==> src/rtl/senha_pkg.sv <==
// Shared types and constants for the password programming block.
package senha_pkg;

  localparam int unsigned DIG_W   = 2;
  localparam int unsigned MAX_LEN = 8;

  localparam logic [DIG_W-1:0] B1 = 2'd0;
  localparam logic [DIG_W-1:0] B2 = 2'd1;
  localparam logic [DIG_W-1:0] B3 = 2'd2;
  localparam logic [DIG_W-1:0] B4 = 2'd3;

  typedef enum logic [1:0] {
    IDLE    = 2'd0,
    CAPTURE = 2'd1,
    CONFIRM = 2'd2
  } estado_t;

  // Factory password: digit k holds code k mod 4, unused upper digits are zero.
  function automatic logic [DIG_W*MAX_LEN-1:0] default_senha(input int unsigned len);
    logic [DIG_W*MAX_LEN-1:0] v;
    v = '0;
    for (int unsigned k = 0; k < MAX_LEN; k++) begin
      if (k < len) v[DIG_W*k +: DIG_W] = DIG_W'(k % 4);
    end
    return v;
  endfunction

endpackage

==> src/rtl/detecta_botao.sv <==
// Press-edge detector: flags a new press, whether it is a single button, and its code.
module detecta_botao
  import senha_pkg::*;
(
  input  logic             clk,
  input  logic             reset,
  input  logic             b1,
  input  logic             b2,
  input  logic             b3,
  input  logic             b4,
  output logic             evento,
  output logic             valido,
  output logic [DIG_W-1:0] codigo
);

  logic [3:0] w_botoes;
  logic       w_any;
  logic       w_one_hot;
  logic       r_any_q;

  assign w_botoes  = {b4, b3, b2, b1};
  assign w_any     = |w_botoes;
  assign w_one_hot = w_any && ((w_botoes & (w_botoes - 4'd1)) == 4'd0);

  always_ff @(posedge clk) begin
    if (reset) r_any_q <= 1'b0;
    else       r_any_q <= w_any;
  end

  // Only the rising edge of "any button" counts; held buttons stay silent.
  assign evento = w_any & ~r_any_q;
  assign valido = evento & w_one_hot;

  always_comb begin
    codigo = B1;
    case (w_botoes)
      4'b0010: codigo = B2;
      4'b0100: codigo = B3;
      4'b1000: codigo = B4;
      default: codigo = B1;
    endcase
  end

endmodule

==> src/rtl/grava_senha.sv <==
// Password programming: capture a sequence, require an identical confirmation, then commit.
module grava_senha
  import senha_pkg::*;
#(
  parameter int unsigned LEN     = 4,
  parameter int unsigned TIMEOUT = 50_000_000
) (
  input  logic                 clk,
  input  logic                 reset,
  input  logic                 prog,
  input  logic                 b1,
  input  logic                 b2,
  input  logic                 b3,
  input  logic                 b4,
  output logic [DIG_W*LEN-1:0] senha,
  output logic                 gravando,
  output logic                 gravou,
  output logic                 errou
);

  localparam int unsigned SENHA_W = DIG_W * LEN;
  localparam int unsigned CNT_W   = $clog2(LEN);
  localparam int unsigned TMR_W   = $clog2(TIMEOUT);

  localparam logic [DIG_W*MAX_LEN-1:0] DEF_FULL  = default_senha(LEN);
  localparam logic [SENHA_W-1:0]       DEF_SENHA = DEF_FULL[SENHA_W-1:0];

  logic             w_evento;
  logic             w_valido;
  logic [DIG_W-1:0] w_codigo;

  estado_t          r_estado,   w_estado_nx;
  logic [CNT_W-1:0] r_cnt,      w_cnt_nx;
  logic [TMR_W-1:0] r_timer,    w_timer_nx;
  logic [SENHA_W-1:0] r_temp,   w_temp_nx;
  logic [SENHA_W-1:0] r_senha,  w_senha_nx;
  logic             r_gravando;
  logic             r_gravou,   w_gravou_nx;
  logic             r_errou,    w_errou_nx;
  logic [DIG_W-1:0] w_digito_esp;
  logic             w_ultimo;
  logic             w_expirou;

  detecta_botao u_detecta (
    .clk    (clk),
    .reset  (reset),
    .b1     (b1),
    .b2     (b2),
    .b3     (b3),
    .b4     (b4),
    .evento (w_evento),
    .valido (w_valido),
    .codigo (w_codigo)
  );

  assign w_digito_esp = r_temp[DIG_W*r_cnt +: DIG_W];
  assign w_ultimo     = (r_cnt == CNT_W'(LEN - 1));
  assign w_expirou    = (r_timer == TMR_W'(TIMEOUT - 1));

  always_ff @(posedge clk) begin
    if (reset) begin
      r_estado   <= IDLE;
      r_cnt      <= '0;
      r_timer    <= '0;
      r_temp     <= '0;
      r_senha    <= DEF_SENHA;
      r_gravando <= 1'b0;
      r_gravou   <= 1'b0;
      r_errou    <= 1'b0;
    end else begin
      r_estado   <= w_estado_nx;
      r_cnt      <= w_cnt_nx;
      r_timer    <= w_timer_nx;
      r_temp     <= w_temp_nx;
      r_senha    <= w_senha_nx;
      r_gravando <= (w_estado_nx != IDLE);
      r_gravou   <= w_gravou_nx;
      r_errou    <= w_errou_nx;
    end
  end

  // Next-state logic; a press in the timeout cycle wins over the timeout.
  always_comb begin
    w_estado_nx = r_estado;
    w_cnt_nx    = r_cnt;
    w_timer_nx  = r_timer;
    w_temp_nx   = r_temp;
    w_senha_nx  = r_senha;
    w_gravou_nx = 1'b0;
    w_errou_nx  = 1'b0;

    case (r_estado)
      IDLE: begin
        if (prog) begin
          w_estado_nx = CAPTURE;
          w_cnt_nx    = '0;
          w_timer_nx  = '0;
        end
      end

      CAPTURE: begin
        if (w_evento) begin
          if (w_valido) begin
            w_temp_nx[DIG_W*r_cnt +: DIG_W] = w_codigo;
            w_timer_nx = '0;
            if (w_ultimo) begin
              w_estado_nx = CONFIRM;
              w_cnt_nx    = '0;
            end else begin
              w_cnt_nx = r_cnt + CNT_W'(1);
            end
          end else begin
            w_estado_nx = IDLE;
            w_errou_nx  = 1'b1;
          end
        end else if (w_expirou) begin
          w_estado_nx = IDLE;
          w_errou_nx  = 1'b1;
        end else begin
          w_timer_nx = r_timer + TMR_W'(1);
        end
      end

      CONFIRM: begin
        if (w_evento) begin
          if (w_valido && (w_codigo == w_digito_esp)) begin
            w_timer_nx = '0;
            if (w_ultimo) begin
              w_estado_nx = IDLE;
              w_senha_nx  = r_temp;
              w_gravou_nx = 1'b1;
            end else begin
              w_cnt_nx = r_cnt + CNT_W'(1);
            end
          end else begin
            w_estado_nx = IDLE;
            w_errou_nx  = 1'b1;
          end
        end else if (w_expirou) begin
          w_estado_nx = IDLE;
          w_errou_nx  = 1'b1;
        end else begin
          w_timer_nx = r_timer + TMR_W'(1);
        end
      end

      default: w_estado_nx = IDLE;
    endcase

    if (w_estado_nx == IDLE && r_estado != IDLE) begin
      w_cnt_nx   = '0;
      w_timer_nx = '0;
    end
  end

  assign senha    = r_senha;
  assign gravando = r_gravando;
  assign gravou   = r_gravou;
  assign errou    = r_errou;

endmodule

==> config.mk <==
export PLATFORM = asap7
export DESIGN_NAME = grava_senha
export DESIGN_NICKNAME = d
export VERILOG_FILES = /design/src/rtl/senha_pkg.sv /design/src/rtl/detecta_botao.sv /design/src/rtl/grava_senha.sv
export SDC_FILE = /design/constraint.sdc
export NUM_CORES = 1
export LEC_CHECK = 0
export ABC_CLOCK_PERIOD_IN_PS = 280
export BUFFER_PORTS_ARGS = -buffer_cell BUFx2_ASAP7_75t_R
export CORE_ASPECT_RATIO = 0.9
export CORE_MARGIN = 1.5
export CORE_UTILIZATION = 56
export CORNER = BC
export DETAILED_ROUTE_END_ITERATION = 12
export GPL_ROUTABILITY_DRIVEN = 1
export PLACE_DENSITY = 0.77
export REMOVE_ABC_BUFFERS = 1
export SETUP_SLACK_MARGIN = 50.0
export SLEW_MARGIN = 30
export SYNTH_ARGS = -nofsm -noshare
export SYNTH_HDL_FRONTEND = slang
export SYNTH_HIERARCHICAL = 1
export SYNTH_MINIMUM_KEEP_SIZE = 0
export SYNTH_SLANG_ARGS = --single-unit
==> constraint.sdc <==
# times in ps, capacitances in fF
create_clock -name clk -period 280 [get_ports clk]
set_input_delay 42 -clock clk [delete_from_list [all_inputs] [get_ports clk]]
set_output_delay 42 -clock clk [all_outputs]
set_load 1 [all_outputs]
==> flow_metrics.tcl, run 1 <==
set metrics [dict create \
    setup_violations 0 \
    overflow 0 \
    grt_pass1_vias 2568 \
    clock_sink_count 50 \
    maxCapViolations 0 \
    fin_util_pct 66.4 \
    path_clk_slew_ps 37 \
    grt_max_degree 18 \
    leakage_uw 0.0329 \
    drt_wl_total_microns 672 \
    drt_iter0_drc 66 \
    seqCellArea_sq_um 14.6 \
    worst_pin_slew_ps 52.7 \
    final_max_slew_viol_count 0 \
    clk_latency_ps 44 \
    root_buffer "BUFx2" \
    numPortBuffers 17 \
    holdWs_ps 16.1 \
    vias_per_cell 6.45 \
    cts_made_buffers 5 \
    ctsHoldBuffers 0 \
    syn_area_sq_um 40.6 \
    grt_pass1_wl_mm 1.13 \
    finalCritPeriodShare_pct 90.4 \
    place_area_sq_um 44.4 \
    cp.required_ps 316 \
    place_ws_ps -8.77 \
    crit_path_start_kind "register" \
    vias 2756 \
    powerDensity_nw_per_um2 10000 \
    drc 0 \
    multiInputGateArea_sq_um 22.9 \
    rsz0062_at_grt "true" \
    min_period_ps 253 \
    clk_path_buf_depth 2 \
    critPathMaxFanout 7 \
    dr.pass1.iters 4 \
    nNetsFinal 375 \
    postSynthAreaPerCell_sq_um 0.124 \
    slowest_stage "DFFHQNx2" \
    seq_area_frac_synth_pct 35.9 \
    n_antenna_cell 0 \
    cp-end-kind "register" \
    skew_ps 4.73 \
    place.gp.congestion 0.516 \
    finalHoldViolCount 0 \
    final_common_cell "DFFHQNx1" \
    layout-drive-gt1-share_pct 40.4 \
    rows 29 \
    path_cells "BUFx3, OR2x2, OAI21x1, AO21x1, XNOR2x2, AO21x2, BUFx6f, AND3x4, BUFx6f, XNOR2x2, AND2x2" \
    hold_class "in2reg" \
    syn_inst 328 \
    ys_types 32 \
    dpl.hpwl_microns 489 \
    core_sq_um 69.8 \
    path_delay_family "flip-flops" \
    fin_area_sq_um 46.3 \
    slowest_delay_ps 58 \
    finalWorstSetupSlack_ps 26.9 \
    initial_core_util_pct 58.2 \
    fp.dieW_microns 12.0 \
    critPathKind "reg2reg" \
    relSlewSlack_pct 83.5 \
    status "finished, final reports clean" \
    n_fill_cell 379 \
    cts_tree "done" \
    area_growth_pct 14.1 \
    final_cell_mix "49 x DFFHQNx1, 47 x INVx1, 29 x NAND2x1" \
    ys_warn_count 33 \
    max_freq_mhz 3950 \
    ioPinCount 18 \
    htreeDepth 2 \
    crit_buf_inv 3 \
    dieArea_sq_um 133 \
    synth-seq-cells 50 \
    track_usage_pct 6.31 \
    vdd_ir_drop_max_uv 3450 \
    drt-wirelength-per-cell_microns 1.57 \
    die_y_microns 11.1 \
    drtAntennaViolNets 0 \
    cp_data_arrival_time_ps 289 \
    fin_setup_tns_ps 0 \
]
[cell families after synthesis]
logic type | Yosys count | share of synthesized area [%]
buf+inv | 61 | 8.22
simple gates | 134 | 31.2
flops | 50 | 35.9
xor+xnor | 18 | 7.15
compound gates | 65 | 17.6
[power by group]
part	internal (uW)	leakage (uW)	switching, uW
sequential	270	0.00811	2.10
combinational	26.5	0.0243	30.1
clock	34.4	0.000442	99.8
total	331	0.0329	132
[worst paths after layout]
| check | startpoint | endpoint | slack [ps] | cells after the start |
|---|---|---|---|---|
| setup / recovery | r_cnt[0] | r_timer[21] | 27 | 11 |
| hold / removal | reset | u_detecta/r_any_q | 16 | 2 |
| setup reg to reg | r_cnt[0] | r_timer[21] | 27 | 11 |
| hold reg to reg | senha[5] | senha[5] | 49 | 2 |
[Yosys cell counts, drive strengths merged]
library cell	number	area [sq um]
XNOR2	15	2.41
OAI21	4	0.467
OA21	9	0.919
NAND3	4	0.642
AND2	29	2.65
AO221	1	0.146
OR3	10	0.875
AND5	4	0.642
AO22	1	0.131
NAND2	30	2.62
NOR2	13	1.20
OA211	19	2.22
OR4	7	0.729
AOI21	10	1.17
BUF	13	1.22
XOR2	3	0.496
AOI221	1	0.204
OR2	10	0.875
AND4	4	0.408
AO21	19	1.66
DFFHQN	50	14.6
OA31	1	0.219
INV	48	2.11
AND3	23	2.01
[registers in the layout, indices dropped and copies added (netlist names), 2 cells and up]
name,count
senha,8
r_estado,2
r_temp,8
r_cnt,2
r_timer,26
[layer usage]
layer	wire length (microns)	GRT usage, %	share of wire [%]	vias to the layer above
M5	15	1.71	2.2	0
M2	291	15.2	43	1467
M6	0	0	0	0
M4	50	1.59	7.4	14
M3	315	12.0	47	113
M7	0	0	0	-
M1	-	-	-	1162
[stage by stage]
stage               total power (uW)  cells
floorplan                        320    315
global placement                 336    410
detailed placement               337    410
CTS                              464    427
global route                     474    427
finish                           463    427
[cell type report]
| class | count | area share (%) |
|---|---|---|
| Multi-Input combinational cell | 217 | 49.4 |
| Sequential cell | 50 | 31.5 |
| Timing Repair Buffer | 46 | 9.00 |
| Inverter | 48 | 4.56 |
| Tap cell | 58 | 3.65 |
| Clock inverter | 3 | 1.07 |
| Clock buffer | 5 | 0.787 |
[repair_timing]
item                                    4_1_cts  5_1_grt
gates cloned                                  3        0
gates resized for setup                       7        1
pin swaps                                     7        1
setup buffers                                 6        0
endpoints found under the setup margin       32       35
(Power assumes the default switching activity.)
==> inputs of run 2 (changes only) <==
ABC_CLOCK_PERIOD_IN_PS = 260   (was 280)
clock period = 260 ps   (was 280 ps; I/O delays follow)
==> run 2 against run 1 <==
Net effect:
- sequential cell count is the same
- core utilization rose by 2.9 points
- sequential share of layout area down 1.3 points
- power rose by 12%
- worst setup slack worse by 18 ps
- register-to-register slack got worse by 18 ps
- largest power group unchanged
- critical path type unchanged
- combinational power is 18% higher
==> flow_metrics.tcl, run 2 (synthesis results as in run 1) <==
set metrics [dict create \
    status "finished, final reports clean" \
    drt_wl_total_microns 679 \
    numPortBuffers 17 \
    finalHoldViolCount 0 \
    die_y_microns 11.1 \
    clk_latency_ps 44 \
    use_m2_pct 16.2 \
    place_area_sq_um 45.7 \
    max_freq_mhz 3980 \
    crit_path_start_kind "register" \
    dieArea_sq_um 133 \
    rows 29 \
    fp.dieW_microns 12.0 \
    cts_tree "done" \
    overflow 0 \
    cp.required_ps 295 \
    drc 0 \
    track_usage_pct 6.40 \
    use_m3_pct 11.6 \
    hold_class "in2reg" \
    worst_pin_slew_ps 54.0 \
    dpl.hpwl_microns 500 \
    cts_made_buffers 5 \
    n_antenna_cell 0 \
    maxCapViolations 0 \
    final_max_slew_viol_count 0 \
    final_cell_mix "49 x DFFHQNx1, 47 x INVx1, 39 x BUFx3" \
    clk_path_buf_depth 2 \
    slowest_delay_ps 59 \
    powerDensity_nw_per_um2 10800 \
    rsz0062_at_grt "true" \
    vdd_ir_drop_max_uv 3180 \
    fin_util_pct 69.3 \
    cp-end-kind "register" \
    area_growth_pct 19.1 \
    cp_data_arrival_time_ps 287 \
    grt_pass1_vias 2608 \
    busiest_layer "M2" \
    finalCritPeriodShare_pct 96.7 \
    clock_sink_count 50 \
    drt_iter0_drc 56 \
    n_fill_cell 388 \
    wl_m4_microns 55 \
    grt_pass1_wl_mm 1.15 \
    gr-usage-m4_pct 2.14 \
    vias_per_cell 6.33 \
    ctsHoldBuffers 0 \
    dr.pass1.iters 3 \
    place.gp.congestion 0.534 \
    slowest_stage "DFFHQNx2" \
    initial_core_util_pct 58.2 \
    top_register "r_timer" \
    nNetsFinal 395 \
    setup_violations 0 \
    largest_reg_flops 26 \
    layout-drive-gt1-share_pct 44.0 \
    ioPinCount 18 \
    vias 2828 \
    final_common_cell "DFFHQNx1" \
    path_cells "AND2x2, AO21x1, XOR2x2, AO22x2, AO21x2, BUFx6f, BUFx3, AND3x1, XNOR2x2, AND2x2" \
    leakage_uw 0.0357 \
    wl_m3_microns 306 \
    path_clk_slew_ps 36 \
    htreeDepth 2 \
    fin_area_sq_um 48.3 \
    core_sq_um 69.8 \
    critPathMaxFanout 7 \
    critPathKind "reg2reg" \
    drt-m2-wl_microns 306 \
    drtAntennaViolNets 0 \
    relSlewSlack_pct 83.1 \
    skew_ps 4.62 \
    grt_max_degree 17 \
    min_period_ps 251 \
    cp_common_cell "AND2x2" \
    drt-wirelength-per-cell_microns 1.52 \
    root_buffer "BUFx2" \
]
## run 2: cell count changes in the layout (fill, tap and decap cells not counted)
| cell | change |
|---|---|
| BUFx3 | +18 |
| AND3x1 | -1 |
| NAND3x1 | -1 |
| BUFx12 | +1 |
| NAND3x2 | +1 |
| CKINVDCx5p33 | -1 |
| AND3x4 | +1 |
| INVx6 | +1 |
| BUFx6f | +1 |
| BUFx4f | +1 |
| INVx5 | -1 |
## run 2: power breakdown
group / internal [uW] / total [uW] / leakage (uW) / switching, uW
clock: 59.2 / 161 / 0.000593 / 101
sequential: 291 / 293 / 0.00811 / 2.17
combinational: 33.1 / 66.9 / 0.0270 / 33.7
total: 383 / 521 / 0.0357 / 137
## run 2: per-layer routing
layer | vias to the layer above | share of wire, %
M7 | - | 0
M6 | 0 | 0
M5 | 0 | 1.5
M4 | 12 | 8.1
M3 | 109 | 45
M2 | 1507 | 45
M1 | 1200 | -
## run 2: through the flow
stage,setup TNS [ps],power (uW),hold slack [ps],std cells,worst slack [ps]
after global routing,0,535,11.5,447,5.25
after floorplan,-1418,345,33.7,315,-76.5
after global placement,-504,364,47.1,425,-24.0
after CTS,0,518,11.5,441,10.7
after detailed placement,-572,364,47.2,425,-26.4
final,0,521,12.7,447,8.59
## run 2: layout make-up
| cell class | count | area, sq um | share of cell area (%) |
|---|---|---|---|
| inverters | 48 | 2.11 | 4.37 |
| clock buffers | 6 | 0.598 | 1.24 |
| clock inverters | 2 | 0.190 | 0.392 |
| flip-flops and latches | 50 | 14.6 | 30.2 |
| multi-input cells | 217 | 23.2 | 47.9 |
| repair buffers | 66 | 6.01 | 12.4 |
| well taps | 58 | 1.69 | 3.50 |
## run 2: path summary, 6_finish.rpt
path / from / to / slack (ps) / cells past startpoint
max: r_cnt[0] / r_timer[7] / 9 / 10
min reg2reg: senha[5] / senha[5] / 49 / 2
max reg2reg: r_cnt[0] / r_timer[7] / 9 / 10
min: reset / u_detecta/r_any_q / 13 / 2
## run 2: what timing repair did
action                     in CTS  in global routing
setup endpoints to repair      39                 40
gates resized for setup        13                  1
pin swaps                       6                  3
setup buffers                   4                  6
cloned                          4                  0
## run 2: critical path: cells and delay by family (launching register included)
kind,cells,cell delay (ps)
compound gates,3,54
xor+xnor,2,46
flops,1,59
buf+inv,2,30
simple gates,3,53
==> inputs of run 3 (changes only) <==
BUFFER_PORTS_ARGS = -buffer_cell BUFx4_ASAP7_75t_R   (was -buffer_cell BUFx2_ASAP7_75t_R)
SKIP_CTS_REPAIR_TIMING = 1   (was default)
==> run 3 against run 2 <==
Net effect:
- clock power down 5%
- clock-buffer cell count unchanged
- cell count down 1.3%
- via count increased by 1.4%
- global-route usage down 0.21 points
- worst hold slack improved by 1.4 ps
- critical path type unchanged
- largest cell class unchanged
==> flow_metrics.tcl, run 3 (synthesis results as in run 1) <==
set metrics [dict create \
    leakage_uw 0.0358 \
    largest_reg_flops 26 \
    cts_made_buffers 5 \
    cp-end-kind "register" \
    final_cell_mix "49 x DFFHQNx1, 46 x INVx1, 35 x BUFx3" \
    clk_latency_ps 43 \
    drtAntennaViolNets 0 \
    rsz0062_at_grt "true" \
    root_buffer "BUFx2" \
    clock_sink_count 50 \
    status "finished, final reports clean" \
    min-delay-start "reset" \
    finalWorstSetupSlack_ps 7.51 \
    core_sq_um 69.8 \
    powerDensity_nw_per_um2 10600 \
    slowest_stage "DFFHQNx1" \
    path_cells "AND2x4, AND5x1, AND5x2, NAND2x1, AND3x1, BUFx6f, AND3x4, BUFx6f, BUFx3, AOI21x1, OA21x2" \
    grt_pass1_vias 2608 \
    top_register "r_timer" \
    drt_iter0_drc 71 \
    finalCritPeriodShare_pct 97.1 \
    drt-m2-wl_microns 298 \
    htreeDepth 2 \
    max_freq_mhz 3960 \
    fp.dieW_microns 12.0 \
    track_usage_pct 6.19 \
    drt_wl_total_microns 683 \
    path_clk_slew_ps 34 \
    vias 2867 \
    power.total_uw 511 \
    initial_core_util_pct 58.2 \
    grt_pass1_wl_mm 1.12 \
    dieArea_sq_um 133 \
    setup_violations 0 \
    crit_path_start_kind "register" \
    r2r_start "r_timer[10]" \
    numPortBuffers 17 \
    relSlewSlack_pct 84.3 \
    clk_path_buf_depth 2 \
    drt-wirelength-per-cell_microns 1.55 \
    cp_common_cell "BUFx6f" \
    overflow 0 \
    cp.required_ps 294 \
    cts_tree "done" \
    worst_pin_slew_ps 50.3 \
    wl_m3_microns 307 \
    path_delay_family "simple AND/OR/NAND/NOR gates" \
    dpl.hpwl_microns 505 \
    n_fill_cell 380 \
    stdcell_count 441 \
    cp_data_arrival_time_ps 287 \
    wl_m4_microns 63 \
    n_antenna_cell 0 \
    nNetsFinal 390 \
    place_ws_ps -29.6 \
    hold_class "in2reg" \
    dpl.cell_count 426 \
    fin_util_pct 69.0 \
    critPathKind "reg2reg" \
    drc 0 \
    final_common_cell "DFFHQNx1" \
    skew_ps 4.38 \
    die_y_microns 11.1 \
    layout-drive-gt1-share_pct 43.1 \
    final_max_slew_viol_count 0 \
    crit_buf_inv 3 \
    min_period_ps 252 \
    top_layer_used "M5" \
    vdd_ir_drop_max_uv 3480 \
    cp-startpoint "r_timer[10]" \
    vias_per_cell 6.50 \
    finalHoldViolCount 0 \
    slowest_delay_ps 46 \
    dr.pass1.iters 3 \
    ioPinCount 18 \
    place.gp.congestion 0.539 \
    area_growth_pct 18.6 \
    critPathMaxFanout 11 \
    grt_max_degree 26 \
    maxCapViolations 0 \
    rows 29 \
]
## run 3: changes by cell type in the layout (fill, tap and decap cells not counted)
| cell | before | now |
|---|---|---|
| INVx2 | 1 | 2 |
| NAND3x2 | 1 | 0 |
| BUFx6f | 8 | 7 |
| BUFx4 | 0 | 17 |
| INVx3 | 1 | 0 |
| BUFx3 | 39 | 35 |
| BUFx2 | 23 | 6 |
| NAND3x1 | 3 | 4 |
| INVx1 | 47 | 46 |
## run 3: path summary, 6_finish.rpt
path	depth (start not counted)	slack, ps	end
setup reg to reg	11	8	r_timer[25]
hold reg to reg	2	49	senha[5]
hold / removal	2	14	u_detecta/r_any_q
setup / recovery	11	8	r_timer[25]
## run 3: worst register-to-register path: stages (launching register included)
cell and delay, ps:
DFFHQNx1 46, AND2x4 17, AND5x1 31, AND5x2 34, NAND2x1 10, AND3x1 16, BUFx6f 17, AND3x4 24
BUFx6f 14, BUFx3 13, AOI21x1 7, OA21x2 17
## run 3: layer usage
layer / up-vias / global-route usage, %
M2: 1505 / 15.6
M5: 0 / 1.34
M6: 0 / 0
M7: - / 0
M3: 156 / 11.5
M1: 1191 / -
M4: 15 / 1.59
## run 3: where the power goes
part	total, uW	switching (uW)	internal [uW]
logic	64.6	32.9	31.7
clock network	153	96.2	56.7
registers	293	2.20	291
total	511	131	379
## run 3: cell type report
| type | instances | area (sq um) | area share (%) |
|---|---|---|---|
| timing repair buffer | 61 | 6.01 | 12.5 |
| sequential | 50 | 14.6 | 30.3 |
| multi-input combinational | 217 | 23.0 | 47.8 |
| clock buffer | 6 | 0.598 | 1.24 |
| tap | 58 | 1.69 | 3.51 |
| clock inverter | 1 | 0.117 | 0.242 |
| inverter | 48 | 2.13 | 4.42 |
## run 3: stage by stage
stage	cell area (sq um)	hold slack [ps]	setup TNS, ps
2_1_floorplan	39.4	33.7	-1418
3_3_place_gp	46.3	47.1	-610
3_5_place_dp	46.3	47.2	-689
4_1_cts	47.0	12.2	0
5_1_grt	48.2	12.5	0
6_report	48.2	14.2	0
